--- src/rtl/digit_scan_if.sv ---
// rtl/digit_scan_if.sv - digit/segment bundle between the display source and digit_scan_driver
interface digit_scan_if #(
  parameter int N_DIGITS = 8,
  parameter int SEL_W    = $clog2(N_DIGITS)
);
  logic                  en;
  logic [4*N_DIGITS-1:0] digits;
  logic [N_DIGITS-1:0]   dp;
  logic [N_DIGITS-1:0]   blank;
  logic [0:N_DIGITS-1]   an;
  logic [6:0]            seg;
  logic                  dp_n;
  logic [SEL_W-1:0]      sel;
  logic                  frame_tick;

  modport master (
    output en, digits, dp, blank,
    input  an, seg, dp_n, sel, frame_tick
  );

  modport slave (
    input  en, digits, dp, blank,
    output an, seg, dp_n, sel, frame_tick
  );
endinterface

--- src/rtl/digit_scan_driver.sv ---
// rtl/digit_scan_driver.sv - time-multiplexed seven-segment scanner with per-frame snapshot
// Optional leading-zero suppression is compiled in with `define LEADING_ZERO_BLANK_EN.
module digit_scan_driver #(
  parameter int N_DIGITS = 8,
  parameter int PRESCALE = 100000,
  parameter int SEL_W    = $clog2(N_DIGITS)
) (
  input logic         clk,
  input logic         reset,
  digit_scan_if.slave dsp
);
  localparam int                PCNT_W    = (PRESCALE > 1) ? $clog2(PRESCALE) : 1;
  localparam logic [PCNT_W-1:0] PCNT_LAST = PCNT_W'(PRESCALE - 1);
  localparam logic [SEL_W-1:0]  SEL_LAST  = SEL_W'(N_DIGITS - 1);

  logic [PCNT_W-1:0]     pcnt_q, pcnt_d;
  logic [SEL_W-1:0]      sel_q, sel_d;
  logic                  primed_q, primed_d;
  logic [4*N_DIGITS-1:0] digits_s, digits_d;
  logic [N_DIGITS-1:0]   dp_s, dp_d;
  logic [N_DIGITS-1:0]   blank_s, blank_d;
  logic [0:N_DIGITS-1]   an_q, an_d;
  logic [6:0]            seg_q, seg_d;
  logic                  dp_n_q, dp_n_d;
  logic                  tick_q, tick_d;
  logic                  wrap;
  logic [N_DIGITS-1:0]   hide;
  logic [3:0]            cur;
`ifdef LEADING_ZERO_BLANK_EN
  logic                  lz;
`endif

  function automatic logic [6:0] hex7seg(input logic [3:0] v);
    case (v)
      4'h0: hex7seg = 7'h40;
      4'h1: hex7seg = 7'h79;
      4'h2: hex7seg = 7'h24;
      4'h3: hex7seg = 7'h30;
      4'h4: hex7seg = 7'h19;
      4'h5: hex7seg = 7'h12;
      4'h6: hex7seg = 7'h02;
      4'h7: hex7seg = 7'h78;
      4'h8: hex7seg = 7'h00;
      4'h9: hex7seg = 7'h10;
      4'hA: hex7seg = 7'h08;
      4'hB: hex7seg = 7'h03;
      4'hC: hex7seg = 7'h46;
      4'hD: hex7seg = 7'h21;
      4'hE: hex7seg = 7'h06;
      default: hex7seg = 7'h0E;
    endcase
  endfunction

  always_comb begin
    pcnt_d   = pcnt_q;
    sel_d    = sel_q;
    primed_d = primed_q;
    digits_d = digits_s;
    dp_d     = dp_s;
    blank_d  = blank_s;
    wrap     = 1'b0;

    // The first enabled cycle after reset only primes the snapshot, so digit 0
    // gets a full dwell and is driven first even when PRESCALE is 1.
    if (dsp.en) begin
      if (!primed_q) begin
        primed_d = 1'b1;
      end else if (pcnt_q == PCNT_LAST) begin
        pcnt_d = '0;
        if (sel_q == SEL_LAST) begin
          sel_d = '0;
          wrap  = 1'b1;
        end else begin
          sel_d = sel_q + SEL_W'(1);
        end
      end else begin
        pcnt_d = pcnt_q + PCNT_W'(1);
      end
      if (wrap || !primed_q) begin
        digits_d = dsp.digits;
        dp_d     = dsp.dp;
        blank_d  = dsp.blank;
      end
    end

    hide = blank_d;
`ifdef LEADING_ZERO_BLANK_EN
    lz = 1'b1;
    for (int i = 0; i < N_DIGITS - 1; i++) begin
      if (lz && digits_d[4*i +: 4] == 4'h0 && !dp_d[i]) begin
        hide[i] = 1'b1;
      end else begin
        lz = 1'b0;
      end
    end
`endif

    cur  = digits_d[{sel_d, 2'b00} +: 4];
    an_d = '1;
    if (dsp.en) begin
      an_d[sel_d] = 1'b0;
      seg_d       = hide[sel_d] ? 7'h7F : hex7seg(cur);
      dp_n_d      = hide[sel_d] | ~dp_d[sel_d];
      tick_d      = wrap;
    end else begin
      seg_d  = 7'h7F;
      dp_n_d = 1'b1;
      tick_d = 1'b0;
    end
  end

  always_ff @(posedge clk) begin
    if (reset) begin
      pcnt_q   <= '0;
      sel_q    <= '0;
      primed_q <= 1'b0;
      digits_s <= '0;
      dp_s     <= '0;
      blank_s  <= '0;
      an_q     <= '1;
      seg_q    <= 7'h7F;
      dp_n_q   <= 1'b1;
      tick_q   <= 1'b0;
    end else begin
      pcnt_q   <= pcnt_d;
      sel_q    <= sel_d;
      primed_q <= primed_d;
      digits_s <= digits_d;
      dp_s     <= dp_d;
      blank_s  <= blank_d;
      an_q     <= an_d;
      seg_q    <= seg_d;
      dp_n_q   <= dp_n_d;
      tick_q   <= tick_d;
    end
  end

  assign dsp.an         = an_q;
  assign dsp.seg        = seg_q;
  assign dsp.dp_n       = dp_n_q;
  assign dsp.sel        = sel_q;
  assign dsp.frame_tick = tick_q;
endmodule
--- src/flat_wrapper.sv ---
// flat-port wrapper written by rule: the top's interface ports become plain ports
module digit_scan_driver_flat 
#(
  parameter int N_DIGITS = 8,
  parameter int PRESCALE = 100000,
  parameter int SEL_W    = $clog2(N_DIGITS)
)
  (clk, reset, dsp_en, dsp_digits, dsp_dp, dsp_blank, dsp_an, dsp_seg, dsp_dp_n, dsp_sel, dsp_frame_tick);
  digit_scan_if #(.N_DIGITS(N_DIGITS), .SEL_W(SEL_W)) dsp_i ();
  input logic clk;
  input logic reset;
  input wire logic [$bits(dsp_i.en)-1:0] dsp_en;
  input wire logic [$bits(dsp_i.digits)-1:0] dsp_digits;
  input wire logic [$bits(dsp_i.dp)-1:0] dsp_dp;
  input wire logic [$bits(dsp_i.blank)-1:0] dsp_blank;
  output wire logic [$bits(dsp_i.an)-1:0] dsp_an;
  output wire logic [$bits(dsp_i.seg)-1:0] dsp_seg;
  output wire logic [$bits(dsp_i.dp_n)-1:0] dsp_dp_n;
  output wire logic [$bits(dsp_i.sel)-1:0] dsp_sel;
  output wire logic [$bits(dsp_i.frame_tick)-1:0] dsp_frame_tick;
  assign dsp_i.en = dsp_en;
  assign dsp_i.digits = dsp_digits;
  assign dsp_i.dp = dsp_dp;
  assign dsp_i.blank = dsp_blank;
  assign dsp_an = dsp_i.an;
  assign dsp_seg = dsp_i.seg;
  assign dsp_dp_n = dsp_i.dp_n;
  assign dsp_sel = dsp_i.sel;
  assign dsp_frame_tick = dsp_i.frame_tick;
  digit_scan_driver #(.N_DIGITS(N_DIGITS), .PRESCALE(PRESCALE), .SEL_W(SEL_W)) u_core (.clk(clk), .reset(reset), .dsp(dsp_i));
endmodule
--- config.mk ---
export PLATFORM = asap7
export DESIGN_NAME = digit_scan_driver_flat
export DESIGN_NICKNAME = d
export VERILOG_FILES = /design/src/rtl/digit_scan_if.sv /design/src/rtl/digit_scan_driver.sv /design/src/flat_wrapper.sv
export SDC_FILE = /design/constraint.sdc
export NUM_CORES = 1
export LEC_CHECK = 0
export ABC_CLOCK_PERIOD_IN_PS = 1160
export BUFFER_PORTS_ARGS = -buffer_cell BUFx2_ASAP7_75t_R
export CAP_MARGIN = 20
export CORE_ASPECT_RATIO = 0.75
export CORE_UTILIZATION = 40
export CORNER = BC
export CTS_CLUSTER_SIZE = 28
export DETAILED_ROUTE_END_ITERATION = 12
export PLACE_DENSITY = 0.61
export SLEW_MARGIN = 10
export SYNTH_ARGS = -nofsm -noshare
export SYNTH_HDL_FRONTEND = slang
export SYNTH_SLANG_ARGS = --single-unit
--- constraint.sdc ---
# times in ps, capacitances in fF
create_clock -name clk -period 1160 [get_ports clk]
set_input_delay 290 -clock clk [delete_from_list [all_inputs] [get_ports clk]]
set_output_delay 290 -clock clk [all_outputs]
set_load 1 [all_outputs]
==> results of run 1 <==
cells in the mapped netlist, drive strengths merged:
cell type,number
BUF,30
AND2,30
AOI211,1
AOI21,8
AND3,18
INV,42
OAI21,9
XNOR2,8
AO21,26
MAJ,1
OA21,26
AO221,26
NOR2,71
OR4,10
XOR2,4
AOI22,17
AO32,1
NAND2,28
OR2,4
OA211,15
AO33,4
OR3,15
OR5,6
DFFHQN,86
AOI221,3
layout by cell type (no fill, tap or decap), drive strengths merged:
cell    Yosys  routed
AND2       30      30
AND3       18      18
AO21       26      26
AO221      26      26
AO32        1       1
AO33        4       4
AOI21       8       8
AOI211      1       1
AOI22      17      17
AOI221      3       3
BUF        30      82
DFFHQN     86      86
INV        42      45
MAJ         1       1
NAND2      28      28
NOR2       71      71
OA21       26      26
OA211      15      15
OAI21       9       9
OR2         4       4
OR3        15      15
OR4        10      10
OR5         6       6
XNOR2       8       8
XOR2        4       4
power breakdown:
part           total (W)  switching, W  internal (W)
clock network  0.0000668     0.0000380     0.0000289
logic          0.0000390     0.0000203     0.0000187
registers       0.000119    0.00000224      0.000117
total           0.000225     0.0000605      0.000165
worst min-delay path by stage:
stage / cells past startpoint / to / startpoint
after floorplan: 2 / u_core.dp_s[2]$_SDFF_PP0_ / u_core.dp_s[2]$_SDFF_PP0_
after global placement: 2 / u_core.dp_s[2]$_SDFF_PP0_ / u_core.dp_s[2]$_SDFF_PP0_
after detailed placement: 2 / u_core.dp_s[7]$_SDFF_PP0_ / u_core.dp_s[7]$_SDFF_PP0_
after CTS: 2 / u_core.dp_s[2]$_SDFF_PP0_ / u_core.dp_s[2]$_SDFF_PP0_
after global routing: 2 / u_core.blank_s[5]$_SDFF_PP0_ / u_core.blank_s[5]$_SDFF_PP0_
final: 2 / u_core.dp_s[2]$_SDFF_PP0_ / u_core.dp_s[2]$_SDFF_PP0_
worst min-delay path, delay by kind of cell (launching register included):
| family | cells | cell delay, ps |
|---|---|---|
| compound gates | 1 | 15 |
| simple gates | 1 | 7 |
| flops | 1 | 37 |
flip-flops by register name, indices dropped and copies added (netlist names):
name	flops
u_core.digits_s	32
u_core.dsp.seg	7
u_core.dp_s	8
u_core.dsp.sel	3
u_core.primed_q	1
u_core.dsp.frame_tick	1
u_core.pcnt_q	17
u_core.dsp.an	8
u_core.blank_s	8
u_core.dsp.dp_n	1
kinds of logic after synthesis:
logic type | Yosys count | synth area share (%)
AO/OA/AOI/OAI | 136 | 25.4
flip-flops | 86 | 38.9
adder cells (fa/ha/maj) | 1 | 0.203
AND/OR/NAND/NOR | 182 | 25.3
XOR/XNOR | 12 | 2.98
buffers and inverters | 72 | 7.19
area by class of cell:
type	instances	area, um^2
Fill cell	834	87.3
Multi-Input combinational cell	331	34.8
Sequential cell	86	25.1
Timing Repair Buffer	70	5.10
Tap cell	80	2.33
Inverter	42	1.84
Clock buffer	12	1.34
Clock inverter	3	0.219
through the flow:
stage	cell area, um^2	setup WS (ps)	hold WS (ps)	total power (W)
after floorplan	64.5	565	42.8	0.000156
after global placement	69.2	480	44.0	0.000163
after detailed placement	69.2	474	44.3	0.000163
after CTS	70.7	532	44.8	0.000227
after global routing	70.7	510	46.3	0.000232
final	70.7	518	44.7	0.000225
per-layer routing:
layer  vias up  wire length, um  GRT usage (%)
M5           0               46           2.42
M1        1812                -              -
M4          47              128           2.28
M2        2333              531           17.4
M6           0                0              0
M7           -                0              0
M3         301              580           14.1
==> metrics.md, run 1 <==
| Metric | Value |
|---|---|
| Status | finished clean |
| Worst-path fanout max | 74 |
| Clk slew on worst S/H paths | 20 ps |
| Number of setup buffers added after CTS | 0 |
| Critical Path Stages | 10 |
| First-pass GRT wire length | 2060 um |
| Residual DRC count | 0 |
| Setup TNS | 0 ps |
| Final net count | 591 |
| Wire length per cell | a little over 2 um |
| Critical path class | in -> reg |
| Worst-Margin Slew | 235 ps |
| Cts hold-fix bufs | 0 |
| RSZ-0062 raised after global routing | false |
| Max cap viols | 0 |
| GRT Util Overall | 7.40% |
| Cell taking the most area after synthesis | DFFHQNx1 |
| Largest net degree at the start of global routing | 75 |
| H-tree lvl count | 3 |
| Layout cell share with drive strength beyond 1 | 33.1% |
| Req. time, crit path | 1206 ps |
| Fin crit share | between 50% and 60% |
| TritonCTS clock tree | built |
| Worst-Skew Late Latency | around 49 ps |
| Startpoint types | input port |
| Sequential share of the synthesized area | 38.9% |
| Relative slew slack | 26.6% |
| Critical Path End | u_core.dsp.seg[5]$_SDFF_PP1_ |
| CP cell instances | BUFx2 -> INVx1 -> OR5x2 -> NAND2x2 -> AO221x1 -> AO33x2 -> OR3x1 -> INVx1 -> MAJx2 -> AO221x1 |
| Gpl congestion | 0.585 |
| Fmax | roughly 1600 MHz |
| R2r setup slk | slightly below 700 ps |
| Slew Limit Fails | 0 |
| Crit path launch | dsp_en |
| Synth warnings | 1 |
| Via count | about 4500 |
| Drt first pass iters | 4 |
| DIE HEIGHT | roughly 13 um |
| Mapped Area | 64.5 um^2 |
| Worst reg-to-reg path cell count | 10 |
| Reg-to-reg endpoint | u_core.dsp.seg[5]$_SDFF_PP1_ |
| CP endpoint kind | register |
| PortBufs | 70 |
| TritonCTS Buffers | 9 |
| Clk buf depth | 2 |
| WL final | 1290 um |
| Core region area | 158 um^2 |
| Clock sink count | 86 |
| Peak VDD IR | roughly 0.72 mV |
| Total global routing overflow | 0 |
| Die Width | ~17 um |
| Core Rows | 40 |
| Clock Skew | 3.64 ps |
| Ranking of synthesized cells by area | DFFHQNx1, NOR2x1, AO221x1, OA21x2, AND2x2 |
| Slowest CP cell | NAND2x2 |
| Initial drt markers | around 130 |
| Syn nets | 540 |
| Initial core utilization | 40.8% |
| Fin cells | 624 |
| Synth Instances | 489 |
| Root buffer cell | BUFx4 |
| Crit path arrival time | 687 ps |
| Endpoints failing hold | 0 |
| Die Area | 217 um^2 |
| Slowest stage delay, CP | 106 ps |
| Seq cells post-synth | 86 |
| Vias per cell | 7.20 |
| Detail Placement HPWL | a little over 900 um |
| CTS resizes | 0 |
| Final Core Density | ~45% |
| Cell family with most CP delay | simple AND/OR/NAND/NOR gates |
| WP buf/inv | 3 |
| Final min period | 642 ps |
| Library cells used by synthesis | 32 |
| Vias in the first global route | roughly 4300 |
| Cells after DPL | 609 |
| I/O Pins | 71 |
| Power per cell area | 3190 mW/mm^2 |
| Worst Hold Class | reg -> reg |
| Number of diodes | 0 |
| ANT nets after route | 0 |
| Setup Viol. Count Final | 0 |
| Post-synth top area share | 38.9% |
| Leak | between 40 and 50 nW |
| RR Startpoint | u_core.primed_q$_SDFFE_PP0P_ |
| Syn_area_per_cell | 0.132 um^2 |
| Layout Area Growth over Synthesis | 9.61% |
No activity file was read; power rests on OpenSTA's default activity.
==> inputs of run 2 (changes only) <==
--- a/config.mk
+++ b/config.mk
@@ -5,7 +5,7 @@
 export SDC_FILE = /design/constraint.sdc
 export NUM_CORES = 1
 export LEC_CHECK = 0
-export ABC_CLOCK_PERIOD_IN_PS = 1160
+export ABC_CLOCK_PERIOD_IN_PS = 550
 export BUFFER_PORTS_ARGS = -buffer_cell BUFx2_ASAP7_75t_R
 export CAP_MARGIN = 20
 export CORE_ASPECT_RATIO = 0.75
@@ -13,7 +13,7 @@
 export CORNER = BC
 export CTS_CLUSTER_SIZE = 28
 export DETAILED_ROUTE_END_ITERATION = 12
-export PLACE_DENSITY = 0.61
+export PLACE_DENSITY = 0.63
 export SLEW_MARGIN = 10
 export SYNTH_ARGS = -nofsm -noshare
 export SYNTH_HDL_FRONTEND = slang
==> constraint.sdc (replaced) <==
# times in ps, capacitances in fF
create_clock -name clk -period 550 [get_ports clk]
set_input_delay 137.5 -clock clk [delete_from_list [all_inputs] [get_ports clk]]
set_output_delay 137.5 -clock clk [all_outputs]
set_load 1 [all_outputs]
==> run 2 against run 1 <==
  * Setup slack got worse by 410 ps
  * Wire length is 2.7% lower
  * Die area unchanged
  * Core utilization up 0.89 points
  * Critical path type unchanged
  * Critical endpoint unchanged
  * Largest power group unchanged
  * Highest routed layer unchanged
==> metrics.md, run 2 (synthesis gave the netlist of run 1 again) <==
| Metric | Value |
|---|---|
| TritonCTS Buffers | 9 |
| WP buf/inv | 3 |
| DIE HEIGHT | 13.0 um |
| Setup TNS | 0 ps |
| Relative slew slack | about 54% |
| Cell family with most CP delay | simple AND/OR/NAND/NOR gates |
| Req. time, crit path | 589 ps |
| Most common cell after layout, fill and taps aside | DFFHQNx1 |
| Endpoints failing hold | 0 |
| M2 Wirelength | 534 um |
| CTS resizes | 0 |
| Final net count | between 500 and 600 |
| Total global routing overflow | 0 |
| Max cap viols | 0 |
| Number of flip-flops in the largest register | 32 |
| Worst-Margin Slew | 148 ps |
| Slowest stage delay, CP | 45 ps |
| PortBufs | 70 |
| Clk buf depth | 2 |
| TritonCTS clock tree | built |
| Peak VDD IR | 1.86 mV |
| WL final | 1250 um |
| Initial drt markers | 126 |
| Cts hold-fix bufs | 0 |
| Worst-Skew Late Latency | 48 ps |
| Clock Skew | 3.60 ps |
| Die Width | 16.7 um |
| Die Area | approximately 220 um^2 |
| Number of setup buffers added after CTS | 0 |
| Setup Viol. Count Final | 0 |
| Vias per cell | 7.16 |
| Detail Placement HPWL | 898 um |
| Slowest CP cell | XNOR2x2 |
| DR WL M3 | 573 um |
| Status | finished clean |
| I/O Pins | between 70 and 80 |
| Core Rows | 40 |
| Drt first pass iters | 4 |
| FILL cells | 792 |
| Total Power | 0.000523 W |
| Most frequent cells in the layout | DFFHQNx1, BUFx2, NOR2x1, INVx1, AND2x2 |
| Fmax | 2260 MHz |
| Power per cell area | about 7300 mW/mm^2 |
| Critical path class | in -> reg |
| Leak | about 43 nW |
| Clk slew on worst S/H paths | between 15 and 20 ps |
| Layout cell share with drive strength beyond 1 | 33.9% |
| Slew Limit Fails | 0 |
| Fin crit share | 80.3% |
| CP cell instances | BUFx2 -> INVx1 -> OR5x1 -> OR4x1 -> XNOR2x2 -> AO221x1 -> AO33x2 -> OR3x1 -> INVx1 -> MAJx2 -> AO221x1 |
| Largest register by flop count | u_core.digits_s |
| Biggest regs | u_core.digits_s x32, u_core.pcnt_q x17 |
| Number of diodes | 0 |
| Wire length per cell | 1.98 um |
| Via count | 4519 |
| RSZ-0062 raised after global routing | false |
| Initial core utilization | 40.8% |
| First-pass GRT wire length | 2030 um |
| M4 wire len | between 100 and 150 um |
| GRT Util Overall | 7.20% |
| Core region area | 158 um^2 |
| Vias in the first global route | ~4300 |
| CP endpoint kind | register |
| Root buffer cell | BUFx4 |
| Worst-path fanout max | 27 |
| Crit path arrival time | just under 500 ps |
| Worst Hold Class | reg -> reg |
| Gpl congestion | 0.556 |
| Residual DRC count | 0 |
| Final min period | 442 ps |
| Startpoint types | input port |
| H-tree lvl count | 3 |
| ANT nets after route | 0 |
| Clock sink count | 86 |
| Layout Area Growth over Synthesis | 11.8% |
| Largest net degree at the start of global routing | 42 |
[run 2: changes by cell type in the layout (fill, tap and decap cells not counted), sizes merged]
cell  delta
INV      -3
BUF     +10
[run 2: layer usage]
| metal | vias to the layer above | part of all wire (%) | track usage (%) |
|---|---|---|---|
| M2 | 2405 | 43 | 17.4 |
| M5 | 0 | 3.0 | 1.84 |
| M7 | - | 0 | 0 |
| M4 | 44 | 8.5 | 2.41 |
| M6 | 0 | 0 | 0 |
| M3 | 245 | 46 | 13.5 |
| M1 | 1825 | - | - |
[run 2: final cells by class]
class | instances | area, um^2 | share of cell area (%)
sequential | 86 | 25.1 | 34.8
multi-input combinational | 331 | 34.8 | 48.3
clock buffer | 16 | 2.32 | 3.21
timing repair buffer | 76 | 5.74 | 7.97
inverter | 42 | 1.84 | 2.55
tap | 80 | 2.33 | 3.23
[run 2: final timing paths]
kind | from | slack, ps | end | cells past startpoint
setup / recovery | dsp_en | 108 | u_core.dsp.seg[5]$_SDFF_PP1_ | 11
hold / removal | u_core.dp_s[2]$_SDFF_PP0_ | 45 | u_core.dp_s[2]$_SDFF_PP0_ | 2
setup reg to reg | u_core.primed_q$_SDFFE_PP0P_ | 129 | u_core.dsp.seg[5]$_SDFF_PP1_ | 11
hold reg to reg | u_core.dp_s[2]$_SDFF_PP0_ | 45 | u_core.dp_s[2]$_SDFF_PP0_ | 2
[run 2: worst register-to-register path, stage by stage (launching register included)]
cell	delay, ps
DFFHQNx1	56
OR4x1	37
OR4x1	27
OR5x2	59
NAND2x2	47
BUFx3	34
AO221x1	25
AO33x2	23
OR3x1	33
INVx1	30
MAJx2	29
AO221x1	20
[run 2: power by group]
part / internal (W) / switching, W / leakage (nW)
registers: 0.000247 / 0.00000463 / 13.5
logic: 0.0000397 / 0.0000430 / 27.8
clock network: 0.000109 / 0.0000799 / 2.00
total: 0.000396 / 0.000128 / 43.3
[run 2: per-stage QoR]
step                      util, %  setup slack, ps  area [um^2]  cells  hold slack [ps]
after detailed placement     44.2             53.3         69.8    615             44.9
after CTS                    45.6              109         72.1    631             45.2
after floorplan                 -              108         64.5    489             42.8
after global placement       44.2             59.0         69.8    615             44.2
final                        45.6              108         72.1    631             44.9
after global routing         45.6             99.8         72.1    631             46.5
==> inputs of run 3 (changes only) <==
--- a/config.mk
+++ b/config.mk
@@ -5,7 +5,8 @@
 export SDC_FILE = /design/constraint.sdc
 export NUM_CORES = 1
 export LEC_CHECK = 0
-export ABC_CLOCK_PERIOD_IN_PS = 550
+export ABC_AREA = 1
+export ABC_CLOCK_PERIOD_IN_PS = 430
 export BUFFER_PORTS_ARGS = -buffer_cell BUFx2_ASAP7_75t_R
 export CAP_MARGIN = 20
 export CORE_ASPECT_RATIO = 0.75
@@ -13,7 +14,7 @@
 export CORNER = BC
 export CTS_CLUSTER_SIZE = 28
 export DETAILED_ROUTE_END_ITERATION = 12
-export PLACE_DENSITY = 0.63
+export PLACE_DENSITY = 0.6
 export SLEW_MARGIN = 10
 export SYNTH_ARGS = -nofsm -noshare
 export SYNTH_HDL_FRONTEND = slang
==> constraint.sdc (replaced) <==
# times in ps, capacitances in fF
create_clock -name clk -period 430 [get_ports clk]
set_input_delay 107.5 -clock clk [delete_from_list [all_inputs] [get_ports clk]]
set_output_delay 107.5 -clock clk [all_outputs]
set_load 1 [all_outputs]
==> run 3 against run 2 <==
  * Clock skew fell by 0.33 ps
  * Hold slack worse by 1.2 ps
  * Clock power is 32% higher
  * Clock-buffer cell count decreased by 4
  * First-iteration DRC count decreased by 24%
  * Non-clock buffer count up 3
  * Global-route usage rose by 0.40 points
  * Cell count grew 19%
  * Flip-flop and latch count did not move
==> metrics.md, run 3 <==
| Metric | Value |
|---|---|
| First-pass GRT wire length | 2230 um |
| Vias per cell | around 6.4 |
| Synth Instances | 596 |
| Setup Viol. Count Final | 0 |
| Endpoints failing hold | 0 |
| Biggest regs | u_core.digits_s x32, u_core.pcnt_q x17 |
| Total area of sequential cells | roughly 25 um^2 |
| Fmax | 2860 MHz |
| Sequential share of the synthesized area | 35.0% |
| Critical path class | reg -> reg |
| Synth warnings | 1 |
| Main combinational cell family by area after synthesis | simple AND/OR/NAND/NOR gates |
| Largest net degree at the start of global routing | 31 |
| Power per cell area | 8690 mW/mm^2 |
| Die Area | 237 um^2 |
| DIE HEIGHT | 13.6 um |
| Critical Path Stages | 16 |
| Cells after DPL | between 700 and 800 |
| Post-synth top flop | DFFHQNx1 |
| Via count | around 4800 |
| ANT nets after route | 0 |
| Compound-gate portion of the synthesized area | a little under a quarter |
| Post-synth ARST share | 0% |
| Worst hold path depth | 3 |
| Number of flip-flops in the largest register | 32 |
| Worst-Margin Slew | 120 ps |
| Worst reg-to-reg path cell count | 16 |
| Layout cell share with drive strength beyond 1 | a little over a quarter |
| Slew Limit Fails | 0 |
| Layout Area Growth over Synthesis | 12.3% |
| Worst-path fanout max | 28 |
| Worst Hold Class | reg -> reg |
| Fin cells | 752 |
| Total global routing overflow | 0 |
| H-tree lvl count | 3 |
| Largest register by flop count | u_core.digits_s |
| WP buf/inv | 1 |
| Ranking of synthesized cells by area | DFFHQNx1, NAND2x1, OAI21x1, AOI21x1, NOR2x1 |
| Gpl congestion | 0.547 |
| Setup WS pre-CTS | 39.3 ps |
| GRT Util Overall | 7.59% |
| Core Rows | 42 |
| Clk buf depth | 2 |
| Setup TNS | 0 ps |
| Syn_area_per_cell | 0.120 um^2 |
| PortBufs | 70 |
| Initial core utilization | between 40% and 50% |
| Max cap viols | 0 |
| Fin crit share | 81.3% |
| WL final | 1430 um |
| Crit path arrival time | 392 ps |
| CTS resizes | 0 |
| Most common cell after layout, fill and taps aside | NAND2x1 |
| Post-route setup slack | 80.4 ps |
| Final min period | 350 ps |
| Initial drt markers | 96 |
| Post-synthesis adder-cell area fraction | 0% |
| Wire length per cell | 1.90 um |
| Simple-Gate Fraction of Synth Area | 31.7% |
| Number of diodes | 0 |
| TritonCTS Buffers | 9 |
| Commonest cells post-synth | NAND2x1, DFFHQNx1, INVx1, NOR2x1, OAI21x1 |
| Req. time, crit path | around 470 ps |
| R2r setup slk | 80 ps |
| Clock sink count | 86 |
| Most common cell in the netlist | NAND2x1 |
| Drt first pass iters | 3 |
| Post-synth top area share | 35.0% |
| Cell family with most CP delay | simple AND/OR/NAND/NOR gates |
| Root buffer cell | BUFx4 |
| Seq cells post-synth | 86 |
| Relative slew slack | 62.4% |
| Peak VDD IR | 2.95 mV |
| Number of setup buffers added after CTS | 0 |
| FILL cells | about 930 |
| CP endpoint kind | register |
| Worst-Skew Late Latency | 50 ps |
| Clk slew on worst S/H paths | 20 ps |
| Status | finished clean |
| RSZ-0062 raised after global routing | false |
| Area of the multi-input gates | 40.2 um^2 |
| Final net count | 714 |
| Startpoint types | register |
| Cell taking the most area after synthesis | DFFHQNx1 |
| Die Width | approximately 17 um |
| Detail Placement HPWL | roughly 1100 um |
| Cts hold-fix bufs | 0 |
| Core region area | 175 um^2 |
| Most frequent cells in the layout | NAND2x1, DFFHQNx1, INVx1, BUFx2, NOR2x1 |
| I/O Pins | 71 |
| Leak | 50.0 nW |
| Slowest stage delay, CP | 56 ps |
| Syn nets | 647 |
| Xor and xnor area share after synthesis | 0.896% |
| Clock Skew | 3.27 ps |
| Mapped Area | 71.6 um^2 |
| Residual DRC count | 0 |
| TritonCTS clock tree | built |
| Library cells used by synthesis | 30 |
| Vias in the first global route | between 4000 and 5000 |
| Slowest CP cell | DFFHQNx1 |
| Cell mode on critical path | NAND2x1 |
| CP cell instances | NOR2x2 -> NAND2x2 -> NOR3x1 -> NAND3x1 -> AOI21x1 -> BUFx3 -> NAND2x1 -> NAND2x1 -> OAI21x1 -> NOR2x1 -> NOR2x1 -> NAND2x2 -> OA21x2 -> NAND2x1 -> NAND2x1 -> NAND2x2 |
## run 3: tightest hold or removal path, cell delays in order, from the launching register on
cell,delay (ps)
DFFHQNx1,37
INVx1,7
OAI21x1,7
AOI21x1,7
## run 3: cell families (layout without fill, tap and decap cells)
logic type      count (synthesis)  count (layout)
compound gates                155             155
flops                          86              86
simple gates                  237             237
xor+xnor                        4               4
buf+inv                       114             186
## run 3: path summary, 6_finish.rpt
kind / start / to
setup reg to reg: u_core.pcnt_q[1]$_SDFFE_PP0P_ / u_core.dsp.seg[3]$_SDFF_PP1_
hold / removal: u_core.digits_s[4]$_SDFF_PP0_ / u_core.digits_s[4]$_SDFF_PP0_
hold reg to reg: u_core.digits_s[4]$_SDFF_PP0_ / u_core.digits_s[4]$_SDFF_PP0_
setup / recovery: u_core.pcnt_q[1]$_SDFFE_PP0P_ / u_core.dsp.seg[3]$_SDFF_PP1_
## run 3: where the power goes
group	internal, W	leakage, nW	switching (W)
clock	0.000134	2.10	0.000115
sequential	0.000318	13.5	0.00000565
combinational	0.0000479	34.4	0.0000779
total	0.000500	50.0	0.000199
## run 3: stage by stage
stage | area, um^2 | util, % | hold WS, ps | power, W
after floorplan | 71.6 | - | 42.5 | 0.000438
after global placement | 78.0 | 44.7 | 43.1 | 0.000461
after detailed placement | 78.0 | 44.7 | 43.6 | 0.000462
after CTS | 80.4 | 46.1 | 43.8 | 0.000704
after global routing | 80.4 | 46.1 | 45.6 | 0.000719
final | 80.4 | 46.1 | 43.7 | 0.000699
## run 3: final cells by class
type,instances,area share (%)
multi-input combinational,396,50.0
sequential,86,31.2
timing repair buffer,79,7.33
inverter,91,5.44
tap,84,3.05
clock buffer,12,2.52
clock inverter,4,0.453
## run 3: layer usage
metal	vias to the layer above	global-route usage, %	routed length [um]
M5	0	1.59	31
M1	2012	-	-
M7	-	0	0
M6	0	0	0
M3	205	12.9	595
M4	33	3.15	121
M2	2581	19.6	678
